===== src/rtl/avm_avalonmaster_peak.sv =====
// Avalon-MM master that scans an array of 64-bit magnitudes and writes back a peak record.
// It reads NUM magnitudes (low word at MADDR+8i, high word at +4), tracks the largest value
// and the index where it first appears, and counts values strictly above THRESH. It then
// writes a 3-word record {peak[31:0], peak[63:32], {cnt, idx}} to RESADDR.
//
// Ports:
//   CSI_CLOCK_CLK / CSI_CLOCK_RESET  clock, asynchronous active-low reset
//   START, NUM, MADDR, RESADDR, THRESH  job request, sampled when idle
//   DONE, BUSY                          one-cycle completion pulse, not-idle flag
//   PEAK_VALUE, PEAK_INDEX, ABOVE_CNT   job results, held until the next job starts
//   AVM_AVALONMASTER_*                  Avalon-MM master (read/write with waitrequest)
module avm_avalonmaster_peak #(
  parameter int unsigned AVM_AVALONMASTER_DATA_WIDTH    = 32,
  parameter int unsigned AVM_AVALONMASTER_ADDRESS_WIDTH = 32
) (
  input  logic                                      CSI_CLOCK_CLK,
  input  logic                                      CSI_CLOCK_RESET,
  input  logic                                      START,
  input  logic [10:0]                               NUM,
  input  logic [AVM_AVALONMASTER_ADDRESS_WIDTH-1:0] MADDR,
  input  logic [AVM_AVALONMASTER_ADDRESS_WIDTH-1:0] RESADDR,
  input  logic [63:0]                               THRESH,
  output logic                                      DONE,
  output logic                                      BUSY,
  output logic [63:0]                               PEAK_VALUE,
  output logic [10:0]                               PEAK_INDEX,
  output logic [10:0]                               ABOVE_CNT,
  output logic [AVM_AVALONMASTER_ADDRESS_WIDTH-1:0] AVM_AVALONMASTER_ADDRESS,
  input  logic                                      AVM_AVALONMASTER_WAITREQUEST,
  output logic                                      AVM_AVALONMASTER_READ,
  output logic                                      AVM_AVALONMASTER_WRITE,
  input  logic [AVM_AVALONMASTER_DATA_WIDTH-1:0]    AVM_AVALONMASTER_READDATA,
  output logic [AVM_AVALONMASTER_DATA_WIDTH-1:0]    AVM_AVALONMASTER_WRITEDATA
);

  localparam int unsigned AW = AVM_AVALONMASTER_ADDRESS_WIDTH;
  localparam int unsigned DW = AVM_AVALONMASTER_DATA_WIDTH;

  typedef enum logic [2:0] {
    StIdle, StInit, StRdLo, StRdHi, StWrLo, StWrHi, StWrIdx, StFin
  } state_e;

  state_e          state_q, state_d;
  logic [10:0]     num_q, idx_q, peak_idx_q, above_q;
  logic [AW-1:0]   rd_addr_q, res_addr_q;
  logic [63:0]     thresh_q, peak_q;
  logic [DW-1:0]   lo_q;
  logic [63:0]     mag;
  logic            xfer_done;
  logic            last;

  assign xfer_done = ~AVM_AVALONMASTER_WAITREQUEST;
  assign mag       = {AVM_AVALONMASTER_READDATA, lo_q};
  assign last      = (idx_q == num_q - 11'd1);

  // Bus outputs are decoded from the state so a reset drops them immediately.
  always_comb begin
    state_d                    = state_q;
    AVM_AVALONMASTER_READ      = 1'b0;
    AVM_AVALONMASTER_WRITE     = 1'b0;
    AVM_AVALONMASTER_ADDRESS   = '0;
    AVM_AVALONMASTER_WRITEDATA = '0;
    case (state_q)
      StIdle: if (START) state_d = StInit;
      StInit: state_d = (NUM != 11'd0) ? StRdLo : StWrLo;
      StRdLo: begin
        AVM_AVALONMASTER_READ    = 1'b1;
        AVM_AVALONMASTER_ADDRESS = rd_addr_q;
        if (xfer_done) state_d = StRdHi;
      end
      StRdHi: begin
        AVM_AVALONMASTER_READ    = 1'b1;
        AVM_AVALONMASTER_ADDRESS = rd_addr_q + AW'(4);
        if (xfer_done) state_d = last ? StWrLo : StRdLo;
      end
      StWrLo: begin
        AVM_AVALONMASTER_WRITE     = 1'b1;
        AVM_AVALONMASTER_ADDRESS   = res_addr_q;
        AVM_AVALONMASTER_WRITEDATA = peak_q[31:0];
        if (xfer_done) state_d = StWrHi;
      end
      StWrHi: begin
        AVM_AVALONMASTER_WRITE     = 1'b1;
        AVM_AVALONMASTER_ADDRESS   = res_addr_q + AW'(4);
        AVM_AVALONMASTER_WRITEDATA = peak_q[63:32];
        if (xfer_done) state_d = StWrIdx;
      end
      StWrIdx: begin
        AVM_AVALONMASTER_WRITE     = 1'b1;
        AVM_AVALONMASTER_ADDRESS   = res_addr_q + AW'(8);
        AVM_AVALONMASTER_WRITEDATA = {5'h0, above_q, 5'h0, peak_idx_q};
        if (xfer_done) state_d = StFin;
      end
      StFin:   state_d = StIdle;
      default: state_d = StIdle;
    endcase
  end

  always_ff @(posedge CSI_CLOCK_CLK or negedge CSI_CLOCK_RESET) begin
    if (!CSI_CLOCK_RESET) begin
      state_q <= StIdle;
    end else begin
      state_q <= state_d;
    end
  end

  always_ff @(posedge CSI_CLOCK_CLK or negedge CSI_CLOCK_RESET) begin
    if (!CSI_CLOCK_RESET) begin
      num_q      <= '0;
      idx_q      <= '0;
      peak_idx_q <= '0;
      above_q    <= '0;
      rd_addr_q  <= '0;
      res_addr_q <= '0;
      thresh_q   <= '0;
      peak_q     <= '0;
      lo_q       <= '0;
    end else begin
      case (state_q)
        StInit: begin
          num_q      <= NUM;
          rd_addr_q  <= MADDR;
          res_addr_q <= RESADDR;
          thresh_q   <= THRESH;
          idx_q      <= '0;
          peak_q     <= '0;
          peak_idx_q <= '0;
          above_q    <= '0;
        end
        StRdLo: if (xfer_done) lo_q <= AVM_AVALONMASTER_READDATA;
        StRdHi: begin
          if (xfer_done) begin
            // Strict compare keeps the first index on ties and never lets 0 win.
            if (mag > peak_q) begin
              peak_q     <= mag;
              peak_idx_q <= idx_q;
            end
            if (mag > thresh_q) above_q <= above_q + 11'd1;
            idx_q     <= idx_q + 11'd1;
            rd_addr_q <= rd_addr_q + AW'(8);
          end
        end
        default: ;
      endcase
    end
  end

  assign DONE       = (state_q == StFin);
  assign BUSY       = (state_q != StIdle);
  assign PEAK_VALUE = peak_q;
  assign PEAK_INDEX = peak_idx_q;
  assign ABOVE_CNT  = above_q;

endmodule

===== config.mk =====
export PLATFORM = ihp-sg13g2
export DESIGN_NAME = avm_avalonmaster_peak
export DESIGN_NICKNAME = d
export VERILOG_FILES = /design/src/rtl/avm_avalonmaster_peak.sv
export SDC_FILE = /design/constraint.sdc
export NUM_CORES = 1
export LEC_CHECK = 0
export ABC_AREA = 1
export BUFFER_PORTS_ARGS = -buffer_cell sg13g2_buf_2
export CORE_ASPECT_RATIO = 0.7
export CORE_MARGIN = 20
export CORE_UTILIZATION = 52
export CTS_BUF_LIST = sg13g2_buf_16
export DETAILED_ROUTE_END_ITERATION = 10
export HOLD_SLACK_MARGIN = 0.08
export PLACE_DENSITY = 0.79
export SLEW_MARGIN = 20
export SYNTH_ARGS = -nofsm -noshare
export SYNTH_HDL_FRONTEND = slang
export SYNTH_SLANG_ARGS = --single-unit
export TNS_END_PERCENT = 50

===== constraint.sdc =====
create_clock -name CSI_CLOCK_CLK -period 2.6 [get_ports CSI_CLOCK_CLK]
set_input_delay 0.52 -clock CSI_CLOCK_CLK [delete_from_list [all_inputs] [get_ports CSI_CLOCK_CLK]]
set_output_delay 0.52 -clock CSI_CLOCK_CLK [all_outputs]
set_load 0.1 [all_outputs]

==> impl_results.md, run 1 <==
- Final Skew: 11.1 ps
- Ys flop type: dfrbpq_1
- Gr usage total: 0.136
- Post-Layout Inst Area: 38,100 sq um
- Avg WL per Cell: 29.9 um
- Vias in the first global route: 17,200
- Setup crit start: state_q[1]$_DFFE_PN0P_
- Worst endpoint required time: 2080 ps
- CTS tree: done
- Area leader, netlist: dfrbpq_1
- # setup viols final: 20
- Final Max Slew Viols: 0
- Synthesized area: 30,200 sq um
- HPWL Detailed: 68.6 mm
- Reg-to-reg slack, setup: 100 ps
- Final Wtd Congestion: 0.567
- Post-DRT Antenna Nets: 0
- Initial Util: 0.534
- CP max stage delay: 210 ps
- Share of the synthesized area in the top cell type: 0.440
- Worst-margin pin slew: 480 ps
- Largest net degree at the start of global routing: 9
- Gr busiest metal: Metal2
- Fin. Hold Viols: 0
- Reg clk slew, reported paths: 20 ps
- Worst Path Class, Setup: flop to primary output
- CTS Buffer Depth: 3
- Hold Crit Class: flop to flop
- H-tree levels: 3
- GR Layer Usage Metal2: 0.329
- Setup_tns: -8250 ps
- FMAX: 0.311 GHz
- Root Driver: buf_16
- Syn nets: 2,441
- Crit path cell chain: buf_1 -> nor2_2 -> nand3_1 -> nand2_2 -> nand3_1 -> nor3_2 -> nand4_1 -> buf_2 -> nor3_2 -> nand4_1 -> nor3_1 -> nand4_1 -> nor3_2 -> buf_2 -> buf_8 -> buf_1 -> xnor2_1 -> o21ai_1 -> buf_2 -> buf_16
- Critical Path End: AVM_AVALONMASTER_ADDRESS[25]
- Leak Pwr: 1450 nW
- Reg2reg path depth: 20
- Metal4 global-route usage: 0.00988
- Via/cell ratio: 6.32
- Max-cap violations: 0
- Crit-path max FO: 5
- Hold_sp: thresh_q[32]$_DFFE_PN0P_
- Data arrival, critical path: 2700 ps
- Final nets: 2,969
- Hold buffers post-CTS: 0
- First-pass DRT Iterations: 5
- Post-route setup slack: -619 ps
- I/O pins: 329
- Post-Route WL: 83.7 mm
- Mapped Cells: 2,266
- N_taps: 0
- RSZ-0062 raised after global routing: true
- Average instance area after synthesis: 13.3 sq um
- Most frequent cell after synthesis: nand2_1
- Total CTS buffers: 43
- Final period utilization: 1.24
- Port buffer count: 328
- Worst setup SP type: flop
- Metal3 usage: 0.216
- Diode count: 0
- Pre-CTS WS: -358 ps
- Die X: 328 um
- Area grow syn2layout: 26.1%
- Synth cell count leaders: nand2_1 (423), inv_1 (313), dfrbpq_1 (271), nor2_1 (239), o21ai_1 (233)
- Area after DPL: 35,500 sq um
- #FFs+latches synth: 271
- Die Y: 242 um
- Pwr/cell area: 647 nW/um^2
- Setup crit end kind: primary output
- Worst vdd ir: 0.0238 V
- Initial DRC Count: 1,256
- Min cycle time layout: 3220 ps
- CTS sink count: 271
- Initial antenna violation count: 0
- Global-route wire length before repair: 126 mm
- Yosys warnings: 1
- Top Family by Delay on Critical Path: simple AND/OR/NAND/NOR gates
- Yosys cell types: 33
- # rows: 52
- Vias: 17,700
- Buffers and inverters on the worst path: 7
- Overall die area: 79,200 sq um
- Slew margin rel.: 0.809
- Area contributors post-synth: dfrbpq_1 (44%), nand2_1 (10%), o21ai_1 (7.0%), nor2_1 (5.7%), inv_1 (5.6%)
- Worst-skew pair later-pin latency: 270 ps
- Sequential-to-total area share from yosys stat: 0.440
- Violated checks: setup timing
- WP depth: 20
- DRC errors left: 0
- Core area: 56,500 sq um
- Reg2reg end: rd_addr_q[30]$_DFFE_PN0P_
- Share of layout cells above drive strength 1: 0.188
- GR Overflow Total: 0
- Max-fanout violation count: 0
- Slowest CP cell: dfrbpq_2
- R2r startpoint: rd_addr_q[4]$_DFFE_PN0P_
- Outcome: finished with violations
-- cell families after synthesis --
kind of cell,share of synthesized area
buffers and inverters,0.107
XOR/XNOR,0.0135
AND/OR/NAND/NOR,0.260
multiplexers,0.0313
flip-flops,0.440
AO/OA/AOI/OAI,0.148
-- layout by cell type, fill, tap and decap left out, drive strengths merged --
master	synthesis	layout
a21o	4	4
a21oi	104	104
a221oi	31	31
a22oi	84	84
and2	11	11
and3	2	2
buf	173	705
dfrbpq	271	271
inv	316	317
mux2	52	52
nand2	436	436
nand2b	35	35
nand3	101	101
nand3b	13	13
nand4	27	27
nor2	247	247
nor2b	22	22
nor3	59	59
nor4	16	16
o21ai	233	233
or3	1	1
xnor2	23	23
xor2	5	5
-- area by class of cell --
| cell class | count | area [sq um] |
|---|---|---|
| multi-input cells | 1506 | 13900 |
| clock inverters | 1 | 5.44 |
| clock buffers | 49 | 2220 |
| flip-flops and latches | 271 | 13300 |
| inverters | 316 | 1750 |
| fillers | 2760 | 18400 |
| repair buffers | 656 | 6970 |
-- per-layer routing --
layer | routed length, um | share of wire
Metal5 | 36 | 0.00043
Metal2 | 40900 | 0.49
Metal3 | 36800 | 0.44
Metal4 | 5920 | 0.071
-- report_power, final --
| part | total, mW | switching [mW] | internal [mW] |
|---|---|---|---|
| sequential | 9.00 | 1.07 | 7.93 |
| combinational | 11.5 | 7.18 | 4.36 |
| clock | 4.07 | 1.33 | 2.74 |
| total | 24.6 | 9.58 | 15.0 |
-- worst reg2reg max path, stage delays in order (launching register included) --
cell,delay [ps]
dfrbpq_1,190
buf_1,120
nand2_2,90
nor2_2,80
nand2_2,70
nor2_2,90
nand3_1,140
nor2_2,100
nand2_2,80
nor2_2,80
nand3_1,140
nor3_2,130
nand4_1,130
buf_2,130
nor3_2,80
nand4_1,160
nor3_1,130
buf_2,140
nand2_1,70
xor2_1,110
o21ai_1,90
-- metrics by stage --
| stage | util | total power, mW | hold WS (ps) | std cells |
|---|---|---|---|---|
| after floorplan | - | 15.9 | 271 | 2266 |
| after global placement | 0.628 | 19.9 | 290 | 2728 |
| after detailed placement | 0.628 | 20.2 | 297 | 2728 |
| after CTS | 0.672 | 24.5 | 304 | 2809 |
| after global routing | 0.674 | 25.6 | 325 | 2799 |
| final | 0.674 | 24.6 | 306 | 2799 |
-- sequential cells by signal (all words and copies together), names as in the netlist --
signal and cells:
ABOVE_CNT 11, PEAK_INDEX 11, PEAK_VALUE 64, idx_q 11
lo_q 32, num_q 11, rd_addr_q 32, res_addr_q 32
state_q 3, thresh_q 64
-- how the worst min path moves through the flow --
stage | to | slack [ps] | cells past startpoint
final | thresh_q[32]$_DFFE_PN0P_ | 310 | 2
after global routing | thresh_q[32]$_DFFE_PN0P_ | 330 | 2
after CTS | thresh_q[44]$_DFFE_PN0P_ | 300 | 2
after detailed placement | thresh_q[44]$_DFFE_PN0P_ | 300 | 2
after global placement | PEAK_VALUE[3]$_DFFE_PN0P_ | 290 | 2
after floorplan | res_addr_q[0]$_DFFE_PN0P_ | 270 | 2
-- what timing repair did --
item | CTS | global route
pin swaps | 6 | 27
setup buffers | 32 | 9
endpoints found under the setup margin | 22 | 98
gates resized for setup | 18 | 32
endpoints found under the hold margin | 0 | 0
(Power assumes the default switching activity.)
==> inputs of run 2 (changes only) <==
--- a/config.mk
+++ b/config.mk
@@ -5,12 +5,10 @@
 export SDC_FILE = /design/constraint.sdc
 export NUM_CORES = 1
 export LEC_CHECK = 0
-export ABC_AREA = 1
 export BUFFER_PORTS_ARGS = -buffer_cell sg13g2_buf_2
 export CORE_ASPECT_RATIO = 0.7
 export CORE_MARGIN = 20
-export CORE_UTILIZATION = 52
-export CTS_BUF_LIST = sg13g2_buf_16
+export CORE_UTILIZATION = 53
 export DETAILED_ROUTE_END_ITERATION = 10
 export HOLD_SLACK_MARGIN = 0.08
 export PLACE_DENSITY = 0.79
==> run 2 against run 1 <==
Compared with the run above:
- the flow still finishes with violations (setup timing)
- register-to-register slack better by 190 ps
- die area up 8.0%
- utilization down 2.5 points
- largest power group unchanged
==> impl_results.md, run 2 <==
- Outcome: finished with violations
- Violated checks: setup timing
- Setup crit end kind: primary output
- Post-Route WL: 93.9 mm
- Max-fanout violation count: 0
- Initial DRC Count: 1,744
- Yosys warnings: 1
- Gr usage total: 0.139
- Setup crit start: state_q[1]$_DFFE_PN0P_
- Final Max Slew Viols: 0
- Clock Power Share: 0.155
- Leak Pwr: 1720 nW
- Die X: 341 um
- Hold buffers post-CTS: 0
- Internal power: 15.8 mW
- RSZ-0062 raised after global routing: true
- CTS Buffer Depth: 3
- Port buffer count: 328
- Pwr/cell area: 653 nW/um^2
- CTS sink count: 271
- Final nets: 2,863
- Register area: 13,300 sq um
- Avg WL per Cell: 34.9 um
- Switching fraction of total power: 0.404
- Part of the power in registers: 0.372
- Critical Path End: AVM_AVALONMASTER_ADDRESS[31]
- # rows: 55
- Worst endpoint required time: 2080 ps
- I/O pins: 329
- Synthesized area: 33,600 sq um
- Fillers: 2,976
- Most frequent cell after synthesis: o21ai_1
- Initial Util: 0.538
- First-pass DRT Iterations: 5
- Complex-gate fraction of the synthesized area: 0.164
- Initial antenna violation count: 0
- Share of the synthesized area in the top cell type: 0.395
- Comb power frac: 0.474
- Total CTS buffers: 43
- Fin. Hold Viols: 0
- Area grow syn2layout: 20.7%
- Die Y: 251 um
- Max-cap violations: 0
- GR Overflow Total: 0
- Worst vdd ir: 0.0224 V
- Vias: 18,600
- Xor/xnor share of the synthesized area: 0.0570
- Final period utilization: 1.09
- Core area: 62,600 sq um
- Sw power: 10.7 mW
- # setup viols final: 21
- Worst-margin pin slew: 562 ps
- Min cycle time layout: 2830 ps
- Via/cell ratio: 6.92
- CTS tree: done
- Reg clk slew, reported paths: 30 ps
- Post-Layout Inst Area: 40,600 sq um
- Largest net degree at the start of global routing: 9
- Main combinational cell family by area after synthesis: simple AND/OR/NAND/NOR gates
- H-tree levels: 3
- Syn nets: 2,503
- Multiplexer area fraction after synthesis: 0.0669
- Reg-to-reg slack, setup: 290 ps
- Area contributors post-synth: dfrbpq_1 (39%), o21ai_1 (7.9%), mux2_1 (6.7%), nand2_1 (4.4%), buf_1 (4.1%)
- Diode count: 0
- Worst-skew pair later-pin latency: 270 ps
- Hold Crit Class: flop to flop
- Share of layout cells above drive strength 1: 0.189
- Average instance area after synthesis: 14.5 sq um
- #FFs+latches synth: 271
- Post-DRT Antenna Nets: 0
- Slew margin rel.: 0.776
- Worst Path Class, Setup: flop to primary output
- DRC errors left: 0
- Overall Power: 26.5 mW
- Most frequent cells in the layout: buf_2 (295), o21ai_1 (294), dfrbpq_1 (270)
- N_taps: 0
- R2r startpoint: PEAK_VALUE[27]$_DFFE_PN0P_
- Data arrival, critical path: 2310 ps
- Post-route setup slack: -231 ps
- Area leader, netlist: dfrbpq_1
- Ys flop type: dfrbpq_1
- Overall die area: 85,500 sq um
- Vias in the first global route: 17,900
- Multi-input gate area: 16,700 sq um
- Synth cell count leaders: o21ai_1 (294), dfrbpq_1 (271), nand2_1 (204), buf_1 (192), inv_1 (172)
- HPWL Detailed: 75.9 mm
- Sequential-to-total area share from yosys stat: 0.395
- Crit-path max FO: 6
- Global-route wire length before repair: 137 mm
- Final Wtd Congestion: 0.584
- Simple-gate share of the synthesized area: 0.207
- Mapped Cells: 2,328
- Final Skew: 6.39 ps
- Commonest non-fill, non-tap cell in the layout: buf_2
- Root Driver: buf_16
- Reg2reg path depth: 13
- Yosys cell types: 37
- Reg2reg end: PEAK_INDEX[5]$_DFFE_PN0P_
- Area after DPL: 37,900 sq um
- Worst setup SP type: flop
- FMAX: 0.353 GHz
==> run 2: routing by layer <==
layer	vias to the layer above	wire length [um]	share of wire	global-route usage
Metal5	-	1020	0.011	0.00282
Metal4	80	6540	0.070	0.0106
Metal3	1122	44800	0.48	0.240
Metal2	8683	41500	0.44	0.310
Metal1	8753	-	-	-
==> run 2: cell type report <==
cell class,count,share of cell area
timing repair buffer,604,0.182
clock inverter,1,0.000134
sequential,271,0.327
inverter,173,0.0234
clock buffer,49,0.0548
multi-input combinational,1595,0.412
==> run 2: how the worst min path moves through the flow <==
stage / from / end / cells past startpoint
floorplan: lo_q[25]$_DFFE_PN0P_ / PEAK_VALUE[25]$_DFFE_PN0P_ / 2
global placement: PEAK_INDEX[3]$_DFFE_PN0P_ / PEAK_INDEX[3]$_DFFE_PN0P_ / 2
detailed placement: PEAK_INDEX[4]$_DFFE_PN0P_ / PEAK_INDEX[4]$_DFFE_PN0P_ / 2
CTS: PEAK_INDEX[4]$_DFFE_PN0P_ / PEAK_INDEX[4]$_DFFE_PN0P_ / 2
global route: lo_q[29]$_DFFE_PN0P_ / PEAK_VALUE[29]$_DFFE_PN0P_ / 2
finish: PEAK_INDEX[4]$_DFFE_PN0P_ / PEAK_INDEX[4]$_DFFE_PN0P_ / 2
==> run 2: critical path: stages, from the launching register on <==
cell	delay (ps)
dfrbpq_2	180
nand3b_1	140
buf_4	130
buf_1	100
mux2_1	170
nand4_1	190
nor4_2	190
nor2b_2	170
and2_2	160
nand3_1	110
xnor2_1	120
a22oi_1	110
o21ai_1	140
buf_16	140
==> run 2: power by group through the flow <==
stage	Combinational [mW]	Clock [mW]	Sequential, mW
after floorplan	7.66	0	10.3
after global placement	11.9	0	9.73
after detailed placement	12.2	0	9.81
after CTS	12.3	4.09	9.78
after global routing	13.2	4.24	10.0
final	12.5	4.09	9.86
==> run 2: logic make-up after synthesis <==
group | Yosys count
flops | 271
xor+xnor | 132
mux | 124
compound gates | 553
simple gates | 786
buf+inv | 462
==> run 2: per-stage QoR <==
step           TNS (ps)  setup slack, ps   util  std cells  hold slack (ps)
2_1_floorplan     -1860             -396      -       2328              280
3_3_place_gp          0             51.9  0.605       2609              300
3_5_place_dp       -347             -120  0.605       2609              304
4_1_cts           -1670             -163  0.646       2682              311
5_1_grt           -5300             -338  0.649       2693              328
6_report          -2270             -231  0.649       2693              311
==> run 2: what timing repair did <==
action	CTS	global route
pin swaps	17	14
endpoints found under the setup margin	32	47
resized for setup	35	27
setup buffers	24	14
==> inputs of run 3 (changes only) <==
--- a/config.mk
+++ b/config.mk
@@ -5,7 +5,7 @@
 export SDC_FILE = /design/constraint.sdc
 export NUM_CORES = 1
 export LEC_CHECK = 0
-export BUFFER_PORTS_ARGS = -buffer_cell sg13g2_buf_2
+export BUFFER_PORTS_ARGS = -buffer_cell sg13g2_buf_4
 export CORE_ASPECT_RATIO = 0.7
 export CORE_MARGIN = 20
 export CORE_UTILIZATION = 53
==> run 3 against run 2 <==
Compared with the run above:
- the run still ends with setup timing unresolved
- non-clock buffer count is 1 lower
- routed wire length is 0.27% higher
- global-route usage hardly changed
- worst setup slack better by 60 ps
- first-iteration DRC count is 11% lower
- clock skew is 2.8 ps higher
- total power is 2.0% lower
- hold slack hardly changed
==> impl_results.md, run 3 (synthesis results as in run 2) <==
- Part of the power in registers: 0.380
- Final nets: 2,862
- Worst-margin pin slew: 464 ps
- CP max stage delay: 180 ps
- Via/cell ratio: 6.82
- Switching fraction of total power: 0.408
- Overall die area: 85,500 sq um
- Setup_tns: -1770 ps
- Clock Power Share: 0.158
- Largest net degree at the start of global routing: 9
- Worst setup SP type: flop
- Sw power: 10.6 mW
- Initial Util: 0.538
- Setup crit end kind: primary output
- Initial antenna violation count: 0
- Data arrival, critical path: 2250 ps
- CTS Buffer Depth: 3
- Root Driver: buf_16
- # rows: 55
- Area grow syn2layout: 20.5%
- Global-route wire length before repair: 137 mm
- Comb power frac: 0.462
- GR Overflow Total: 0
- FMAX: 0.361 GHz
- Internal power: 15.4 mW
- HPWL Detailed: 76.3 mm
- Final Wtd Congestion: 0.591
- Diode count: 0
- Post-DRT Antenna Nets: 0
- Violated checks: setup timing
- Die Y: 251 um
- Most frequent cells in the layout: buf_4 (310), o21ai_1 (294), dfrbpq_1 (269)
- Leak Pwr: 1700 nW
- CTS sink count: 271
- I/O pins: 329
- Port buffer count: 328
- Avg WL per Cell: 35.0 um
- Initial DRC Count: 1,555
- N_taps: 0
- Slowest CP cell: dfrbpq_1
- Post-Route WL: 94.1 mm
- H-tree levels: 3
- Die X: 341 um
- # setup viols final: 19
- Vias: 18,400
- RSZ-0062 raised after global routing: true
- Pwr/cell area: 640 nW/um^2
- Crit path cell chain: nand3b_1 -> buf_8 -> buf_16 -> mux2_1 -> nand4_1 -> buf_2 -> or2_1 -> nor3_2 -> buf_1 -> nand2_2 -> xnor2_1 -> a221oi_1 -> o21ai_1 -> buf_4
- Worst Path Class, Setup: flop to primary output
- Final Skew: 9.16 ps
- Worst vdd ir: 0.0160 V
- Share of layout cells above drive strength 1: 0.194
- Core area: 62,600 sq um
- First-pass DRT Iterations: 5
- Max-fanout violation count: 0
- Overall Power: 26.0 mW
- Final period utilization: 1.07
- Vias in the first global route: 17,900
- Worst-skew pair later-pin latency: 270 ps
- Commonest non-fill, non-tap cell in the layout: buf_4
- Gr usage total: 0.138
- CTS tree: done
- Slew margin rel.: 0.815
- Outcome: finished with violations
- Crit-path max FO: 7
- Post-route setup slack: -171 ps
- DRC errors left: 0
- Worst endpoint required time: 2080 ps
- Max-cap violations: 0
- Final Max Slew Viols: 0
- Hold buffers post-CTS: 0
- Hold slack: 311 ps
- Hold Crit Class: flop to flop
- Pre-CTS WS: -110 ps
- Min cycle time layout: 2770 ps
- Total CTS buffers: 43
- Fin. Hold Viols: 0
- Reg clk slew, reported paths: 30 ps
## run 3: changes by cell type in the layout (fill, tap and decap cells not counted), sizes merged
cell,before,now
buf,653,652
## run 3: per-stage QoR
step           instance area [sq um]  instances  utilization
2_1_floorplan                  33700       2328            -
3_3_place_gp                   37700       2616        0.602
3_5_place_dp                   37700       2617        0.602
4_1_cts                        40300       2679        0.643
5_1_grt                        40500       2692        0.648
6_report                       40500       2692        0.648
## run 3: routing by layer
layer | wire length [um] | up-vias | GRT usage
Metal4 | 5180 | 68 | 0.00384
Metal3 | 45700 | 970 | 0.246
Metal1 | - | 8750 | -
Metal5 | 624 | - | 0.000953
Metal2 | 42600 | 8570 | 0.310
## run 3: critical path, delay by kind of cell, from the launching register on
| kind | cells | cell delay, ps |
|---|---|---|
| compound gates | 2 | 250 |
| xor+xnor | 1 | 110 |
| buf+inv | 5 | 620 |
| flops | 1 | 180 |
| mux | 1 | 150 |
| simple gates | 5 | 690 |
## run 3: power by group through the flow
stage               Sequential, mW  Combinational [mW]  Clock (mW)
global placement              9.73                11.1           0
global route                  9.99                12.7        4.27
floorplan                     10.3                7.66           0
finish                        9.85                12.0        4.11
detailed placement            9.80                11.4           0
CTS                           9.77                11.7        4.11
## run 3: worst paths after layout
check | startpoint | end | slack [ps] | cells after the start
max in group asynchronous | CSI_CLOCK_RESET | rd_addr_q[3]$_DFFE_PN0P_ | 1310 | 4
setup / recovery | state_q[1]$_DFFE_PN0P_ | AVM_AVALONMASTER_ADDRESS[17] | -170 | 14
min in group asynchronous | CSI_CLOCK_RESET | PEAK_VALUE[37]$_DFFE_PN0P_ | 700 | 2
setup reg to reg | lo_q[26]$_DFFE_PN0P_ | PEAK_VALUE[52]$_DFFE_PN0P_ | 190 | 14
hold reg to reg | PEAK_INDEX[3]$_DFFE_PN0P_ | PEAK_INDEX[3]$_DFFE_PN0P_ | 310 | 2
hold / removal | PEAK_INDEX[3]$_DFFE_PN0P_ | PEAK_INDEX[3]$_DFFE_PN0P_ | 310 | 2
## run 3: cell type report
class                      instances  area (sq um)
sequential                       271         13300
inverter                         173           953
multi-input combinational       1595         16700
timing repair buffer             603          7370
clock inverter                     1          5.44
clock buffer                      49          2220
fill                            3043         22000
## run 3: what timing repair did
action	4_1_cts	5_1_grt
setup buffers	13	14
pin swaps	10	15
resized for setup	37	39
endpoints found under the setup margin	37	43
